<file path="src/rtl/reservation_station_pkg.sv">
// Shared widths, tag constants, ALU op codes and station IDs for the Tomasulo reservation stations.
package reservation_station_pkg;
  localparam int unsigned DATA_W = 32;
  localparam int unsigned TAG_W  = 4;
  localparam logic [TAG_W-1:0] NO_TAG = '0;

  typedef enum logic [1:0] {
    ALU_ADD = 2'd0,
    ALU_SUB = 2'd1,
    ALU_AND = 2'd2,
    ALU_OR  = 2'd3
  } alu_op_e;

  localparam int unsigned ST_ADDSUB = 1;
  localparam int unsigned ST_MULT   = 2;
  localparam int unsigned ST_DIV    = 3;
endpackage

</file>
<file path="src/rtl/reservation_station_entry.sv">
// One reservation-station slot: operand storage, CDB snoop and issue-time CDB bypass.
// RS_AGE_ORDER_EN adds a saturating 2-bit age counter per slot.
module rs_entry #(
  parameter int unsigned DATA_W = reservation_station_pkg::DATA_W,
  parameter int unsigned TAG_W  = reservation_station_pkg::TAG_W
) (
  input  logic              clk,
  input  logic              rst,
  input  logic              wr_en,
  input  logic [1:0]        wr_op,
  input  logic [DATA_W-1:0] wr_vj,
  input  logic [DATA_W-1:0] wr_vk,
  input  logic [TAG_W-1:0]  wr_qj,
  input  logic [TAG_W-1:0]  wr_qk,
  input  logic              cdb_valid,
  input  logic [TAG_W-1:0]  cdb_tag,
  input  logic [DATA_W-1:0] cdb_data,
  input  logic              free,
`ifdef RS_AGE_ORDER_EN
  input  logic              age_inc,
  output logic [1:0]        age,
`endif
  output logic              busy,
  output logic              ready,
  output logic [1:0]        op,
  output logic [DATA_W-1:0] vj,
  output logic [DATA_W-1:0] vk
);
  import reservation_station_pkg::*;

  logic [TAG_W-1:0] qj, qk;
  logic cdb_live, j_hit, k_hit, wj_hit, wk_hit;

  assign cdb_live = cdb_valid && (cdb_tag != TAG_W'(NO_TAG));
  assign j_hit    = cdb_live && busy && (qj == cdb_tag);
  assign k_hit    = cdb_live && busy && (qk == cdb_tag);
  assign wj_hit   = cdb_live && (wr_qj == cdb_tag);
  assign wk_hit   = cdb_live && (wr_qk == cdb_tag);
  assign ready    = busy && (qj == '0) && (qk == '0);

  always_ff @(posedge clk) begin
    if (rst) begin
      busy <= 1'b0;
      op   <= '0;
      vj   <= '0;
      vk   <= '0;
      qj   <= '0;
      qk   <= '0;
    end else if (wr_en) begin
      busy <= 1'b1;
      op   <= wr_op;
      vj   <= wj_hit ? cdb_data : wr_vj;
      qj   <= wj_hit ? '0 : wr_qj;
      vk   <= wk_hit ? cdb_data : wr_vk;
      qk   <= wk_hit ? '0 : wr_qk;
    end else begin
      if (free) busy <= 1'b0;
      if (j_hit) begin
        vj <= cdb_data;
        qj <= '0;
      end
      if (k_hit) begin
        vk <= cdb_data;
        qk <= '0;
      end
    end
  end

`ifdef RS_AGE_ORDER_EN
  always_ff @(posedge clk) begin
    if (rst) age <= '0;
    else if (wr_en) age <= '0;
    else if (age_inc && busy && (age != 2'd3)) age <= age + 2'd1;
  end
`endif
endmodule

</file>
<file path="src/rtl/reservation_station.sv">
// Tomasulo reservation station: free-slot encoder, dispatch selector and dispatch lock.
// RS_AGE_ORDER_EN selects the oldest ready entry instead of the lowest-index one.
module reservation_station #(
  parameter int unsigned ENTRIES    = 3,
  parameter int unsigned STATION_ID = reservation_station_pkg::ST_ADDSUB,
  parameter int unsigned DATA_W     = reservation_station_pkg::DATA_W,
  parameter int unsigned TAG_W      = reservation_station_pkg::TAG_W
) (
  input  logic              clk,
  input  logic              rst,
  input  logic              issue_en,
  input  logic [1:0]        issue_op,
  input  logic [DATA_W-1:0] issue_vj,
  input  logic [DATA_W-1:0] issue_vk,
  input  logic [TAG_W-1:0]  issue_qj,
  input  logic [TAG_W-1:0]  issue_qk,
  output logic [TAG_W-1:0]  issue_tag,
  output logic              is_full,
  input  logic              cdb_valid,
  input  logic [TAG_W-1:0]  cdb_tag,
  input  logic [DATA_W-1:0] cdb_data,
  output logic              exec_valid,
  input  logic              exec_ready,
  output logic [1:0]        exec_op,
  output logic [DATA_W-1:0] exec_a,
  output logic [DATA_W-1:0] exec_b,
  output logic [TAG_W-1:0]  exec_tag
);
  import reservation_station_pkg::*;

  localparam int unsigned SLOT_W = TAG_W - 2;
  localparam logic [1:0]  SID    = 2'(STATION_ID);

  logic [ENTRIES-1:0] ent_busy, ent_ready;
  logic [1:0]         ent_op [ENTRIES];
  logic [DATA_W-1:0]  ent_vj [ENTRIES];
  logic [DATA_W-1:0]  ent_vk [ENTRIES];
`ifdef RS_AGE_ORDER_EN
  logic [1:0]         ent_age [ENTRIES];
  logic [1:0]         best_age;
`endif

  logic [SLOT_W-1:0] free_slot, sel_slot, cur_slot, lock_slot;
  logic              free_found, any_ready, lock_vld, issue_acc, accept;

  assign is_full   = &ent_busy;
  assign issue_acc = issue_en && !is_full;
  assign issue_tag = {SID, free_slot};

  always_comb begin
    free_slot  = '0;
    free_found = 1'b0;
    for (int unsigned i = 0; i < ENTRIES; i++) begin
      if (!ent_busy[i] && !free_found) begin
        free_slot  = SLOT_W'(i);
        free_found = 1'b1;
      end
    end
  end

  always_comb begin
    sel_slot  = '0;
    any_ready = 1'b0;
`ifdef RS_AGE_ORDER_EN
    best_age  = '0;
`endif
    for (int unsigned i = 0; i < ENTRIES; i++) begin
`ifdef RS_AGE_ORDER_EN
      if (ent_ready[i] && (!any_ready || ent_age[i] > best_age)) begin
        sel_slot  = SLOT_W'(i);
        best_age  = ent_age[i];
        any_ready = 1'b1;
      end
`else
      if (ent_ready[i] && !any_ready) begin
        sel_slot  = SLOT_W'(i);
        any_ready = 1'b1;
      end
`endif
    end
  end

  // A stalled presentation stays pinned to its slot; a locked entry stays ready
  // because its tags are already zero and the CDB never matches tag zero.
  assign cur_slot   = lock_vld ? lock_slot : sel_slot;
  assign exec_valid = lock_vld || any_ready;
  assign accept     = exec_valid && exec_ready;

  always_comb begin
    exec_op  = '0;
    exec_a   = '0;
    exec_b   = '0;
    exec_tag = '0;
    if (exec_valid) begin
      exec_tag = {SID, cur_slot};
      for (int unsigned i = 0; i < ENTRIES; i++) begin
        if (cur_slot == SLOT_W'(i)) begin
          exec_op = ent_op[i];
          exec_a  = ent_vj[i];
          exec_b  = ent_vk[i];
        end
      end
    end
  end

  always_ff @(posedge clk) begin
    if (rst) begin
      lock_vld  <= 1'b0;
      lock_slot <= '0;
    end else if (accept) begin
      lock_vld  <= 1'b0;
    end else if (exec_valid) begin
      lock_vld  <= 1'b1;
      lock_slot <= cur_slot;
    end
  end

  for (genvar g = 0; g < ENTRIES; g++) begin : g_ent
    rs_entry #(
      .DATA_W (DATA_W),
      .TAG_W  (TAG_W)
    ) u_entry (
      .clk       (clk),
      .rst       (rst),
      .wr_en     (issue_acc && (free_slot == SLOT_W'(g))),
      .wr_op     (issue_op),
      .wr_vj     (issue_vj),
      .wr_vk     (issue_vk),
      .wr_qj     (issue_qj),
      .wr_qk     (issue_qk),
      .cdb_valid (cdb_valid),
      .cdb_tag   (cdb_tag),
      .cdb_data  (cdb_data),
      .free      (accept && (cur_slot == SLOT_W'(g))),
`ifdef RS_AGE_ORDER_EN
      .age_inc   (issue_acc),
      .age       (ent_age[g]),
`endif
      .busy      (ent_busy[g]),
      .ready     (ent_ready[g]),
      .op        (ent_op[g]),
      .vj        (ent_vj[g]),
      .vk        (ent_vk[g])
    );
  end
endmodule

</file>
<file path="config.mk">
export PLATFORM = asap7
export DESIGN_NAME = reservation_station
export DESIGN_NICKNAME = d
export VERILOG_FILES = /design/src/rtl/reservation_station_pkg.sv /design/src/rtl/reservation_station_entry.sv /design/src/rtl/reservation_station.sv
export SDC_FILE = /design/constraint.sdc
export NUM_CORES = 1
export LEC_CHECK = 0
export BUFFER_PORTS_ARGS = -buffer_cell BUFx2_ASAP7_75t_R
export CAP_MARGIN = 0
export CORE_MARGIN = 1.2
export CORE_UTILIZATION = 30
export CORNER = TC
export CTS_BUF_LIST = BUFx4_ASAP7_75t_R
export CTS_CLUSTER_DIAMETER = 50
export CTS_CLUSTER_SIZE = 40
export DETAILED_ROUTE_END_ITERATION = 8
export RECOVER_POWER = 100
export SLEW_MARGIN = 20
export SYNTH_ARGS = -nofsm -noshare
export SYNTH_HDL_FRONTEND = slang
export SYNTH_SLANG_ARGS = --single-unit
export TNS_END_PERCENT = 5
</file>
<file path="constraint.sdc">
# times in ps, capacitances in fF
create_clock -name clk -period 350 [get_ports clk]
set_clock_uncertainty 10 [all_clocks]
set_input_delay 70 -clock clk [delete_from_list [all_inputs] [get_ports clk]]
set_output_delay 70 -clock clk [all_outputs]
set_load 2 [all_outputs]
</file>
<file path="asap7_excerpts/config.mk">
# Excerpt of asap7/config.mk
# A value set with ?= is a default, which the design's own settings replace.
export DONT_USE_CELLS          = *x1p*_ASAP7* *xp*_ASAP7*
export DONT_USE_CELLS          += SDF* ICG*
export MIN_ROUTING_LAYER       ?= M2
export MIN_CLK_ROUTING_LAYER   ?= M4
export MAX_ROUTING_LAYER       ?= M7
</file>
<file path="asap7_excerpts/tech.lef">
# Excerpt of asap7/lef/asap7_tech_1x_201209.lef
LAYER M2
  TYPE ROUTING ;
  DIRECTION HORIZONTAL ;
  WIDTH 0.018 ;
  PITCH 0.045 0.036 ;
END M2
LAYER M3
  TYPE ROUTING ;
  DIRECTION VERTICAL ;
  PITCH 0.036 ;
  WIDTH 0.018 ;
END M3
LAYER M4
  TYPE ROUTING ;
  DIRECTION HORIZONTAL ;
  PITCH 0.048 ;
  WIDTH 0.024 ;
END M4
LAYER M5
  TYPE ROUTING ;
  DIRECTION VERTICAL ;
  PITCH 0.048 ;
  WIDTH 0.024 ;
END M5
LAYER M6
  TYPE ROUTING ;
  DIRECTION HORIZONTAL ;
  PITCH 0.064 ;
  WIDTH 0.032 ;
END M6
LAYER M7
  TYPE ROUTING ;
  DIRECTION VERTICAL ;
  PITCH 0.064 ;
  WIDTH 0.032 ;
  TYPE ROUTING ;
  DIRECTION VERTICAL ;
END M7
# Excerpt of asap7/lef/asap7sc7p5t_28_R_1x_220121a.lef
SITE asap7sc7p5t
  CLASS CORE ;
  SIZE 0.054 BY 0.270 ;
END asap7sc7p5t
</file>
<file path="asap7_excerpts/setRC.tcl">
# Excerpt of asap7/setRC.tcl
# kohm/um and fF/um, for estimates until the routed wires are extracted.
set_layer_rc -layer M2 -resistance 4.62311E-02 -capacitance 1.84542E-01
set_layer_rc -layer M3 -resistance 3.63251E-02 -capacitance 1.53955E-01
set_layer_rc -layer M4 -resistance 2.03083E-02 -capacitance 1.89434E-01
set_layer_rc -layer M5 -resistance 1.93005E-02 -capacitance 1.71593E-01
set_layer_rc -layer M6 -resistance 1.18619E-02 -capacitance 1.76146E-01
set_layer_rc -layer M7 -resistance 1.25311E-02 -capacitance 1.47030E-01
set_wire_rc -signal -resistance 3.23151E-02 -capacitance 1.73323E-01
set_wire_rc -clock -resistance 5.13971E-02 -capacitance 1.44549E-01
</file>
<file path="asap7_excerpts/cells.lib">
/* Parts of the Liberty data used for synthesis and timing (excerpt, values as in the source).
   Cells: for some kinds of gate, the type with the most instances after synthesis (run 1). It also
   covers part of the worst setup path after synthesis (run 1). Some of that path's arcs have their
   delay table, with only the index points near the path's slews and loads. Where several tables fit
   an arc's edges, the slowest sets its delay; tables that set no delay on this path are left out.
   Further tables are examples, with their first few index points only. Units and nominal
   conditions, the same in each file, are given once. Other cells, attributes and tables are
   omitted. */
/* asap7/lib/NLDM/asap7sc7p5t_AO_RVT_TT_nldm_211120.lib.gz */
library (asap7sc7p5t_AO_RVT_TT_nldm_211120) {
  delay_model : table_lookup;
  capacitive_load_unit (1,ff);
  leakage_power_unit : "1pW";
  time_unit : "1ps";
  voltage_unit : "1V";
  nom_temperature : 25;
  nom_voltage : 0.7;
  operating_conditions (PVT_0P7V_25C) {
    process : 1;
    temperature : 25;
    voltage : 0.7;
  }
  lu_table_template (delay_template_7x7_x1) {
    variable_1 : input_net_transition;
    variable_2 : total_output_net_capacitance;
  }
  cell (AO32x1_ASAP7_75t_R) {
    area : 0.11664;
    pin (Y) {
      direction : output;
      function : "(A1 * A2 * A3) + (B1 * B2)";
      timing () {
        related_pin : "A3";
        timing_sense : positive_unate;
        timing_type : combinational;
        when : "(A1 * A2 * B1 * !B2)";
        cell_rise (delay_template_7x7_x1) {
          index_1 ("5, 10, 20");
          index_2 ("1.44, 2.88");
          values ( \
            "26.7841, 33.2755", \
            "27.7982, 34.2898", \
            "29.5538, 36.0521" \
          );
        }
      }
    }
    pin (A1) {
      direction : input;
      capacitance : 0.502399;
      rise_capacitance : 0.498511;
      fall_capacitance : 0.502399;
    }
    pin (A2) {
      direction : input;
      capacitance : 0.416872;
      rise_capacitance : 0.416872;
      fall_capacitance : 0.413182;
    }
    pin (A3) {
      direction : input;
      capacitance : 0.465327;
      rise_capacitance : 0.465327;
      fall_capacitance : 0.461051;
    }
    pin (B1) {
      direction : input;
      capacitance : 0.443051;
      rise_capacitance : 0.443051;
      fall_capacitance : 0.443037;
    }
    pin (B2) {
      direction : input;
      capacitance : 0.401133;
      rise_capacitance : 0.401133;
      fall_capacitance : 0.395474;
    }
  }
}
/* asap7/lib/NLDM/asap7sc7p5t_INVBUF_RVT_TT_nldm_220122.lib.gz */
library (asap7sc7p5t_INVBUF_RVT_TT_nldm_211120) {
  lu_table_template (delay_template_7x7_x1) {
    variable_1 : input_net_transition;
    variable_2 : total_output_net_capacitance;
  }
  cell (BUFx3_ASAP7_75t_R) {
    area : 0.08748;
    pin (Y) {
      direction : output;
      function : "A";
      timing () {
        related_pin : "A";
        timing_sense : positive_unate;
        timing_type : combinational;
        cell_fall (delay_template_7x7_x1) {
          index_1 ("5, 10, 20, 40, 80");
          index_2 ("5.76, 11.52");
          values ( \
            "22.6254, 29.2754", \
            "24.3236, 30.9962", \
            "27.9728, 34.4761", \
            "34.4179, 41.1153", \
            "43.3931, 50.3196" \
          );
        }
      }
    }
    pin (A) {
      direction : input;
      capacitance : 0.62959;
      rise_capacitance : 0.62959;
      fall_capacitance : 0.629566;
    }
  }
}
/* asap7/lib/NLDM/asap7sc7p5t_OA_RVT_TT_nldm_211120.lib.gz */
library (asap7sc7p5t_OA_RVT_TT_nldm_211120) {
  lu_table_template (delay_template_7x7_x1) {
    variable_1 : input_net_transition;
    variable_2 : total_output_net_capacitance;
  }
  cell (OA211x2_ASAP7_75t_R) {
    area : 0.11664;
    leakage_power () {
      value : 158.446;
    }
    pin (Y) {
      direction : output;
      function : "(A1 * B * C) + (A2 * B * C)";
    }
    pin (A1) {
      direction : input;
      capacitance : 0.488092;
      rise_capacitance : 0.483123;
      fall_capacitance : 0.488092;
    }
    pin (A2) {
      direction : input;
      capacitance : 0.516908;
      rise_capacitance : 0.516651;
      fall_capacitance : 0.516908;
    }
    pin (B) {
      direction : input;
      capacitance : 0.393812;
      rise_capacitance : 0.393812;
      fall_capacitance : 0.387549;
    }
    pin (C) {
      direction : input;
      capacitance : 0.404454;
      rise_capacitance : 0.404454;
      fall_capacitance : 0.395856;
    }
  }
  cell (OA22x2_ASAP7_75t_R) {
    area : 0.1458;
    pin (Y) {
      direction : output;
      function : "(A1 * B1) + (A1 * B2) + (A2 * B1) + (A2 * B2)";
      timing () {
        related_pin : "B2";
        timing_sense : positive_unate;
        timing_type : combinational;
        when : "(A1 * !A2 * !B1)";
        cell_fall (delay_template_7x7_x1) {
          index_1 ("10, 20");
          index_2 ("2.88, 5.76");
          values ( \
            "31.2037, 37.1875", \
            "34.3799, 40.3625" \
          );
        }
      }
    }
    pin (A1) {
      direction : input;
      capacitance : 0.547235;
      rise_capacitance : 0.540577;
      fall_capacitance : 0.547235;
    }
    pin (A2) {
      direction : input;
      capacitance : 0.585863;
      rise_capacitance : 0.585863;
      fall_capacitance : 0.585277;
    }
    pin (B1) {
      direction : input;
      capacitance : 0.500152;
      rise_capacitance : 0.500072;
      fall_capacitance : 0.500152;
    }
    pin (B2) {
      direction : input;
      capacitance : 0.554659;
      rise_capacitance : 0.554659;
      fall_capacitance : 0.547861;
    }
  }
  cell (OAI21x1_ASAP7_75t_R) {
    area : 0.11664;
    pin (Y) {
      direction : output;
      function : "(!A1 * !A2) + (!B)";
      timing () {
        related_pin : "B";
        timing_sense : negative_unate;
        timing_type : combinational;
        when : "(!A1 * A2)";
        cell_fall (delay_template_7x7_x1) {
          index_1 ("10, 20, 40, 80");
          index_2 ("1.44, 2.88, 5.76");
          values ( \
            "11.8825, 16.1018, 24.424", \
            "15.0063, 19.373, 27.5656", \
            "19.4435, 25.0625, 34.3845", \
            "25.3402, 32.9824, 45.1841" \
          );
        }
      }
    }
    pin (A1) {
      direction : input;
      capacitance : 1.1124;
      rise_capacitance : 1.1124;
      fall_capacitance : 1.09705;
    }
    pin (A2) {
      direction : input;
      capacitance : 0.952497;
      rise_capacitance : 0.952497;
      fall_capacitance : 0.952422;
    }
    pin (B) {
      direction : input;
      capacitance : 1.25069;
      rise_capacitance : 1.24855;
      fall_capacitance : 1.25069;
    }
  }
}
/* asap7/lib/NLDM/asap7sc7p5t_SEQ_RVT_TT_nldm_220123.lib */
library (asap7sc7p5t_SEQ_RVT_TT_nldm_220123) {
  lu_table_template (delay_template_7x7) {
    variable_1 : input_net_transition;
    variable_2 : total_output_net_capacitance;
  }
  power_lut_template (passive_power_template_7x1) {
    variable_1 : input_transition_time;
  }
  cell (DFFHQNx1_ASAP7_75t_R) {
    area : 0.2916;
    leakage_power () {
      value : 229.737;
    }
    pin (QN) {
      direction : output;
      function : "IQN";
      timing () {
        related_pin : "CLK";
        timing_sense : non_unate;
        timing_type : rising_edge;
        cell_rise (delay_template_7x7) {
          index_1 ("5, 10, 20");
          index_2 ("1.44, 2.88, 5.76");
          values ( \
            "51.7585, 59.6949, 73.0025", \
            "53.4897, 61.4278, 74.7336", \
            "56.7494, 64.6866, 77.9935" \
          );
        }
      }
    }
    pin (CLK) {
      direction : input;
      capacitance : 0.474736;
      rise_capacitance : 0.474467;
      fall_capacitance : 0.474736;
      internal_power () {
        when : "(!D * !QN)";
        fall_power (passive_power_template_7x1) {
          index_1 ("5, 10, 20");
          values ( \
            "0.573837, 0.570405, 0.564506" \
          );
        }
      }
    }
    pin (D) {
      direction : input;
      capacitance : 0.558822;
      rise_capacitance : 0.558822;
      fall_capacitance : 0.555706;
    }
    ff (IQN,IQNN) {
      clocked_on : "CLK";
      next_state : "!D";
    }
  }
}
/* asap7/lib/NLDM/asap7sc7p5t_SIMPLE_RVT_TT_nldm_211120.lib.gz */
library (asap7sc7p5t_SIMPLE_RVT_TT_nldm_211120) {
  lu_table_template (delay_template_7x7_x1) {
    variable_1 : input_net_transition;
    variable_2 : total_output_net_capacitance;
  }
  power_lut_template (power_template_7x7_x1) {
    variable_1 : input_transition_time;
    variable_2 : total_output_net_capacitance;
  }
  cell (AND4x1_ASAP7_75t_R) {
    area : 0.10206;
    pin (Y) {
      direction : output;
      function : "(A * B * C * D)";
      timing () {
        related_pin : "C";
        timing_sense : positive_unate;
        timing_type : combinational;
        cell_rise (delay_template_7x7_x1) {
          index_1 ("20, 40, 80");
          index_2 ("0.72, 1.44, 2.88");
          values ( \
            "31.9729, 36.1195, 43.0939", \
            "35.315, 39.5005, 46.5106", \
            "40.4174, 44.717, 51.9098" \
          );
        }
      }
    }
    pin (A) {
      direction : input;
      capacitance : 0.59462;
      rise_capacitance : 0.593463;
      fall_capacitance : 0.59462;
    }
    pin (B) {
      direction : input;
      capacitance : 0.552521;
      rise_capacitance : 0.552521;
      fall_capacitance : 0.541169;
    }
    pin (C) {
      direction : input;
      capacitance : 0.549304;
      rise_capacitance : 0.549304;
      fall_capacitance : 0.53609;
    }
    pin (D) {
      direction : input;
      capacitance : 0.567779;
      rise_capacitance : 0.567779;
      fall_capacitance : 0.554802;
    }
  }
  cell (NAND2x1_ASAP7_75t_R) {
    area : 0.08748;
    leakage_power () {
      value : 91.2355;
    }
    pin (Y) {
      direction : output;
      function : "(!A) + (!B)";
      timing () {
        related_pin : "B";
        timing_sense : negative_unate;
        timing_type : combinational;
        cell_rise (delay_template_7x7_x1) {
          index_1 ("10, 20, 40");
          index_2 ("0.72, 1.44, 2.88");
          values ( \
            "10.162, 13.1686, 19.0423", \
            "13.3084, 16.7799, 22.6515", \
            "17.7759, 22.5123, 29.8862" \
          );
        }
      }
      internal_power () {
        related_pin : "B";
        rise_power (power_template_7x7_x1) {
          index_1 ("5, 10");
          index_2 ("0.72, 1.44, 2.88");
          values ( \
            "0.193895, 0.201608, 0.207855", \
            "0.186267, 0.19231, 0.1993" \
          );
        }
      }
    }
    pin (A) {
      direction : input;
      capacitance : 0.990183;
      rise_capacitance : 0.990183;
      fall_capacitance : 0.953971;
    }
    pin (B) {
      direction : input;
      capacitance : 0.990331;
      rise_capacitance : 0.988843;
      fall_capacitance : 0.990331;
    }
  }
}
</file>
Cells and area after synthesis (run 1), for the excerpt's cell types
cells by type
  library cell      count  total area (um^2)
  NAND2x1           344    30.093
  DFFHQNx1          228    66.485
  OA211x2           201    23.445
  AO32x1            66     7.698
  BUFx3             27     2.362
  AND4x1            5      0.510
  OAI21x1           4      0.467
  OA22x2            1      0.146
  other types (27)  715    81.415
  total             1,591  212.620

Worst setup path after synthesis (run 1), arc by arc
Ideal clock, no wire load.

launch
  kind = reg2out
  clock arrival at the launching flip-flop = 0.0 ps

arc by arc
  library cell  arc      edges       input slew (ps)  fanout  load capacitance (fF)  arc delay (ps)  arrival at the output (ps)
  DFFHQNx1      CLK->QN  rise->rise  0.0              3       1.98                   53.0            53.0
  AND4x1        C->Y     rise->rise  29.4             1       0.93                   34.8            87.8
  AND5x2        E->Y     rise->rise  16.8             2       2.48                   44.6            132.4
  OAI21x1       B->Y     rise->fall  21.3             2       1.51                   15.5            147.9
  OA22x2        B2->Y    fall->fall  18.1             4       2.89                   33.8            181.7
  BUFx3         A->Y     fall->fall  17.0             10      8.46                   30.0            211.7
  BUFx3         A->Y     fall->fall  23.4             10      9.90                   33.8            245.5
  NAND2x1       B->Y     fall->rise  26.6             1       0.47                   13.4            258.9
  AO32x1        A3->Y    rise->rise  15.9             1       2.00                   31.4            290.2

end of the path
  arrival = 290.2 ps
  required time = 270.0 ps
  path slack = -20.2 ps

==> results.sh, run 1 <==
export IMPL_dieArea_sq_um=842
export IMPL_ios=191
export IMPL_critical_path_required_ps=270
export IMPL_dp_hpwl_microns=4310
export IMPL_chipHeight_microns=29.0
export IMPL_async_flop_share_pct=0
export IMPL_period_needed_ps=514
export IMPL_path_class="register to output port"
export IMPL_worstReg2RegStart="g_ent[0].u_entry.busy"
export IMPL_start_kind="register"
export IMPL_hold_viol=0
export IMPL_avgSynthCellArea_sq_um=0.134
export IMPL_switchingPower_mw=0.531
export IMPL_slew_violations=0
export IMPL_max_clock_freq_mhz=1940
export IMPL_p_clk_share_pct=17.8
export IMPL_m2_length_microns=2640
export IMPL_r2r_slack_ps=-52
export IMPL_r2r_end="g_ent[1].u_entry.vk[27]"
export IMPL_grt_pass1_wl_microns=9550
export IMPL_ys_flop_type="DFFHQNx1"
export IMPL_cp_cell_sequence="AND4x1 > AND5x2 > OAI21x1 > OA22x2 > INVx5 > BUFx12f > BUFx12f > NAND2x1 > AO32x1 > BUFx3"
export IMPL_crit_buf_inv=4
export IMPL_status="finished, violations left"
export IMPL_place_area_sq_um=231
export IMPL_wl_per_cell_microns=3.07
export IMPL_max_cap_violations=0
export IMPL_layout_nets=1999
export IMPL_pwr_share_comb_pct=30.0
export IMPL_diodes=0
export IMPL_final_antenna_net_count=0
export IMPL_hp_class="primary input to register"
export IMPL_powerDensity_mw_per_mm2=6680
export IMPL_cts_buffer_depth=3
export IMPL_drive_gt1_share_pct=41.2
export IMPL_cpPeakStageDelay_ps=68
export IMPL_drc_errors=0
export IMPL_grt_ovfl_total=0
export IMPL_p_int_mw=1.12
export IMPL_syn_inst=1591
export IMPL_die_width_microns=29.0
export IMPL_vdd_drop_max_mv=3.09
export IMPL_viasPerCell=8.18
export IMPL_root_buffer="BUFx4"
export IMPL_final_util_pct=35.2
export IMPL_synth_seq_cells=228
export IMPL_slowest_stage="DFFHQNx1"
export IMPL_vias=17417
export IMPL_worstPathArrival_ps=434
export IMPL_route_m3_wl_microns=3170
export IMPL_gp_congestion=0.554
export IMPL_layout_commonest_cell="NAND2x1"
export IMPL_wirelength_microns=6540
export IMPL_rsz0062_at_grt="yes"
export IMPL_cts_tree="built"
export IMPL_slew_headroom_pct=29.9
export IMPL_grt_use_total_pct=9.05
export IMPL_row_count=98
export IMPL_setup_viol=229
export IMPL_critPathCaptureType="output port"
export IMPL_numPortBuffers=187
export IMPL_htreeDepth=1
export IMPL_grt_pass1_vias=15957
export IMPL_hold_path_end="g_ent[1].u_entry.vk[22]"
export IMPL_first_pass_iters=4
export IMPL_initial_utilization_pct=30.2
export IMPL_area_growth_pct=16.3
export IMPL_path_clk_slew_ps=77
export IMPL_crit_path_frequent_cell="BUFx12f"
export IMPL_worstHoldStart="cdb_data[22]"
export IMPL_fin_area_sq_um=247
export IMPL_seqPwrFrac_pct=52.2
export IMPL_synthDistinctLibCells=35
export IMPL_synth_seq_area_share_pct=31.3
export IMPL_ff2ff_path_depth=8
export IMPL_cts_made_buffers=9
export IMPL_p_leak_nw=221
export IMPL_drtIter0Drc=460
export IMPL_core_area_sq_um=703
export IMPL_layout_setup_ws_ps=-164
export IMPL_violations="negative setup slack"
export IMPL_crit_fanout=13
export IMPL_insertion_delay_ps=109
export IMPL_cts_sinks=228
export IMPL_final_cell_mix="NAND2x1, BUFx2, DFFHQNx1"
export IMPL_p_sw_share_pct=32.2
export IMPL_tightest_slew_ps=224
export IMPL_ys_warnings_count=1
export IMPL_period_share_pct=147
export IMPL_crit_family="compound AO/OA/AOI/OAI gates"
export IMPL_wl_m4_microns=615
export IMPL_syn_area_sq_um=213
export IMPL_hold_path_depth=4
export IMPL_tns_ps=-14406
export IMPL_grt_max_degree=76
[Yosys cell counts (all sizes together), types with 2 or more instances]
cell / number / area [sq um]
AND2: 5 / 0.496
AO32: 66 / 7.70
OR3: 25 / 2.19
OA211: 201 / 23.4
AOI211: 193 / 33.8
DFFHQN: 228 / 66.5
BUF: 202 / 16.5
XNOR2: 8 / 1.28
NAND2: 346 / 30.4
OA21: 27 / 2.76
OAI21: 4 / 0.467
AND5: 7 / 2.04
AND3: 68 / 5.95
AO21: 2 / 0.175
AND4: 5 / 0.510
OR4: 2 / 0.204
XOR2: 24 / 3.85
OR2: 2 / 0.175
NOR2: 27 / 2.36
NAND3: 3 / 0.481
INV: 76 / 3.34
AOI21: 64 / 7.46
[area by class of cell]
| type | instances | area, sq um |
|---|---|---|
| tie cells | 3 | 0.131 |
| fillers | 3267 | 456 |
| well taps | 246 | 7.17 |
| clock inverters | 1 | 0.350 |
| clock buffers | 9 | 0.919 |
| multi-input cells | 1083 | 126 |
| inverters | 76 | 3.38 |
| flip-flops and latches | 228 | 66.5 |
| repair buffers | 483 | 42.6 |
[worst max-delay path by stage]
| stage | startpoint | endpoint | slack (ps) | cells past startpoint |
|---|---|---|---|---|
| global route | g_ent[2].u_entry.qk[0] | exec_a[4] | -183 | 10 |
| detailed placement | g_ent[2].u_entry.qk[3] | exec_b[31] | -40 | 9 |
| floorplan | g_ent[2].u_entry.qk[3] | exec_b[23] | -11 | 9 |
| CTS | g_ent[2].u_entry.qk[3] | exec_a[4] | -165 | 10 |
| global placement | g_ent[2].u_entry.qk[0] | exec_op[1] | -38 | 9 |
| finish | g_ent[2].u_entry.qk[0] | exec_b[20] | -164 | 10 |
[worst register-to-register path: cells and delay by family (launching register included)]
family	cells	stage delay, ps
compound gates	2	136
simple gates	2	34
buf+inv	4	143
flops	1	67
[power groups by stage]
stage,clock [mW],sequential [mW],combinational [mW]
after global placement,0,0.893,0.446
after detailed placement,0,0.894,0.448
after CTS,0.297,0.860,0.494
final,0.294,0.861,0.495
after global routing,0.313,0.864,0.517
after floorplan,0,0.891,0.342
[metal layers]
metal	vias up	share of wire [%]	global-route usage, %
M5	0	1.7	0.949
M4	128	9.4	1.96
M6	0	0	0
M2	9908	40	22.2
M3	1087	48	18.7
M1	6294	-	-
M7	-	0	0
[kinds of logic after synthesis]
| logic type | Yosys count | synth area share [%] |
|---|---|---|
| other cells | 2 | 0.0411 |
| simple gates | 492 | 21.2 |
| buf+inv | 278 | 9.31 |
| compound gates | 559 | 35.8 |
| flops | 228 | 31.3 |
| xor+xnor | 32 | 2.41 |
[state kept, by name (all words and copies together) (netlist names)]
register / flops
g_ent.u_entry.op: 6
g_ent.u_entry.busy: 3
g_ent.u_entry.qk: 12
g_ent.u_entry.vj: 96
lock_slot: 2
g_ent.u_entry.qj: 12
lock_vld: 1
g_ent.u_entry.vk: 96
[metrics by stage]
| stage | instances | setup WS, ps | power (mW) | hold WS (ps) |
|---|---|---|---|---|
| 6_report | 2129 | -164 | 1.65 | 3.40 |
| 5_1_grt | 2129 | -183 | 1.69 | 0.198 |
| 4_1_cts | 2118 | -165 | 1.65 | 0.114 |
| 3_5_place_dp | 1937 | -39.5 | 1.34 | 65.4 |
| 3_3_place_gp | 1937 | -37.9 | 1.34 | 65.4 |
| 2_1_floorplan | 1592 | -11.5 | 1.23 | 54.7 |
[what timing repair did]
item,CTS,global route
hold buffers,163,11
pin swaps,11,5
cloned,1,0
setup buffers,7,0
endpoints found under the setup margin,73,82
hold endpoints to repair,228,36
gates resized for setup,86,9
Note: power is estimated with default switching activity, not from simulation.
==> run 2, diff against run 1 <==
--- a/config.mk
+++ b/config.mk
@@ -14,6 +14,7 @@
 export CTS_CLUSTER_DIAMETER = 50
 export CTS_CLUSTER_SIZE = 40
 export DETAILED_ROUTE_END_ITERATION = 8
+export GPL_TIMING_DRIVEN = 0
 export RECOVER_POWER = 100
 export SLEW_MARGIN = 20
 export SYNTH_ARGS = -nofsm -noshare
==> run 2 against run 1 <==
The flow finishes with violations (negative hold slack, negative setup slack). Critical endpoint is now exec_b[0]. Setup slack lost 7.3 ps. Sequential share of layout area is 0.21 points higher. Largest cell class unchanged. Sequential cell count is the same. Register-to-register slack better by 39 ps.
==> results.sh, run 2 (synthesized netlist as in run 1, its figures left out) <==
export IMPL_status="finished, violations left"
export IMPL_violations="negative hold slack, negative setup slack"
export IMPL_critical_path_required_ps=270
export IMPL_slew_headroom_pct=69.4
export IMPL_insertion_delay_ps=107
export IMPL_initial_utilization_pct=30.2
export IMPL_vdd_drop_max_mv=3.42
export IMPL_vias=18008
export IMPL_numPortBuffers=149
export IMPL_seq_area_sq_um=66.5
export IMPL_ff2ff_path_depth=8
export IMPL_crit_fanout=10
export IMPL_layout_nets=2021
export IMPL_grt_use_total_pct=10.1
export IMPL_drc_errors=0
export IMPL_period_needed_ps=522
export IMPL_grt_ovfl_total=0
export IMPL_cts_sinks=228
export IMPL_fill_cells=3422
export IMPL_reg_top3="g_ent.u_entry.vj (96), g_ent.u_entry.vk (96)"
export IMPL_final_antenna_net_count=0
export IMPL_diodes=0
export IMPL_whs_ps=-0.319
export IMPL_grt_max_degree=41
export IMPL_worstPathArrival_ps=442
export IMPL_worstReg2RegStart="g_ent[0].u_entry.busy"
export IMPL_path_class="register to output port"
export IMPL_worstHoldStart="issue_vk[22]"
export IMPL_grt_pass1_vias=16064
export IMPL_seqPwrFrac_pct=52.3
export IMPL_switchingPower_mw=0.539
export IMPL_placedCellCount=1987
export IMPL_period_share_pct=149
export IMPL_die_width_microns=29.0
export IMPL_grt_pass1_wl_microns=10300
export IMPL_dp_hpwl_microns=5450
export IMPL_layout_commonest_cell="BUFx2"
export IMPL_powerDensity_mw_per_mm2=6720
export IMPL_hp_class="primary input to register"
export IMPL_p_sw_share_pct=32.7
export IMPL_rsz0062_at_grt="yes"
export IMPL_ios=191
export IMPL_chipHeight_microns=29.0
export IMPL_p_leak_nw=214
export IMPL_row_count=98
export IMPL_p_int_mw=1.11
export IMPL_hold_path_end="g_ent[0].u_entry.vk[22]"
export IMPL_r2r_end="g_ent[0].u_entry.vk[11]"
export IMPL_core_area_sq_um=703
export IMPL_critPathCaptureType="output port"
export IMPL_slew_violations=0
export IMPL_setup_viol=104
export IMPL_instances_no_fill=2151
export IMPL_cts_tree="built"
export IMPL_first_pass_iters=4
export IMPL_area_growth_pct=15.4
export IMPL_path_clk_slew_ps=73
export IMPL_gp_congestion=0.586
export IMPL_start_kind="register"
export IMPL_multi_input_area_sq_um=126
export IMPL_tightest_slew_ps=97.9
export IMPL_pwr_share_comb_pct=29.9
export IMPL_final_cell_mix="BUFx2, NAND2x1, DFFHQNx1"
export IMPL_max_cap_violations=0
export IMPL_drive_gt1_share_pct=41.6
export IMPL_wirelength_microns=7360
export IMPL_p_clk_share_pct=17.8
export IMPL_cts_made_buffers=9
export IMPL_viasPerCell=8.37
export IMPL_tns_ps=-11374
export IMPL_wl_per_cell_microns=3.42
export IMPL_final_util_pct=34.9
export IMPL_dieArea_sq_um=842
export IMPL_max_clock_freq_mhz=1920
export IMPL_hold_viol=1
export IMPL_hold_path_depth=4
export IMPL_root_buffer="BUFx4"
export IMPL_cts_buffer_depth=3
export IMPL_drtIter0Drc=455
export IMPL_layout_setup_ws_ps=-172
export IMPL_place_worst_setup_slack_ps=-84.8
export IMPL_htreeDepth=1
export IMPL_r2r_slack_ps=-13
==> run 2: cell count changes in the layout (fill, tap and decap cells not counted), sizes merged <==
cell	change
BUF	+22
==> run 2: final cells by class <==
type | instances | share of cell area, %
Multi-Input combinational cell | 1083 | 51.2
Inverter | 76 | 1.37
Sequential cell | 228 | 27.1
Timing Repair Buffer | 303 | 9.63
Tie cell | 3 | 0.0535
Clock buffer | 9 | 0.374
Buffer | 202 | 7.18
Tap cell | 246 | 2.92
Clock inverter | 1 | 0.143
==> run 2: timing repair <==
action,CTS,global route
pin swaps,32,11
resized for setup,76,19
hold buffers,120,11
hold endpoints to repair,227,18
gates cloned,1,1
setup endpoints to repair,71,73
setup buffers,18,3
==> run 2: stage by stage <==
step                instance area (sq um)  power (mW)
detailed placement                    231        1.34
finish                                245        1.65
global placement                      231        1.34
CTS                                   245        1.64
floorplan                             213        1.23
global route                          245        1.68
==> run 2: worst max-delay path by stage <==
stage                 endpoint              startpoint  cells after the start
floorplan           exec_b[23]  g_ent[2].u_entry.qk[3]                      9
global placement    exec_b[24]   g_ent[0].u_entry.busy                      8
detailed placement  exec_b[23]   g_ent[0].u_entry.busy                      8
CTS                  exec_b[0]  g_ent[2].u_entry.qk[3]                     10
global route        exec_b[21]  g_ent[2].u_entry.qk[3]                     10
finish               exec_b[0]  g_ent[2].u_entry.qk[3]                     10
==> run 2: worst max-delay path, cell delays in order, from the launching register on <==
cell	delay [ps]
DFFHQNx1	69
AND4x1	34
AND5x2	35
OAI21x1	16
OA22x2	36
BUFx6f	23
BUFx12f	22
BUFx12f	22
NAND2x1	11
AO32x1	34
BUFx3	25
==> run 2: metal layers <==
| layer | GRT usage (%) | routed length (microns) | vias to the layer above |
|---|---|---|---|
| M1 | - | - | 6338 |
| M2 | 23.7 | 2790 | 10255 |
| M3 | 21.0 | 3600 | 1260 |
| M4 | 2.72 | 790 | 155 |
| M5 | 1.31 | 177 | 0 |
| M6 | 0 | 0 | 0 |
| M7 | 0 | 0 | - |
==> run 2: power groups by stage <==
stage          registers (mW)  clock network [mW]  logic, mW
3_3_place_gp            0.894                   0      0.445
3_5_place_dp            0.895                   0      0.449
6_report                0.862               0.294      0.492
2_1_floorplan           0.891                   0      0.342
4_1_cts                 0.861               0.293      0.486
5_1_grt                 0.865               0.309      0.511
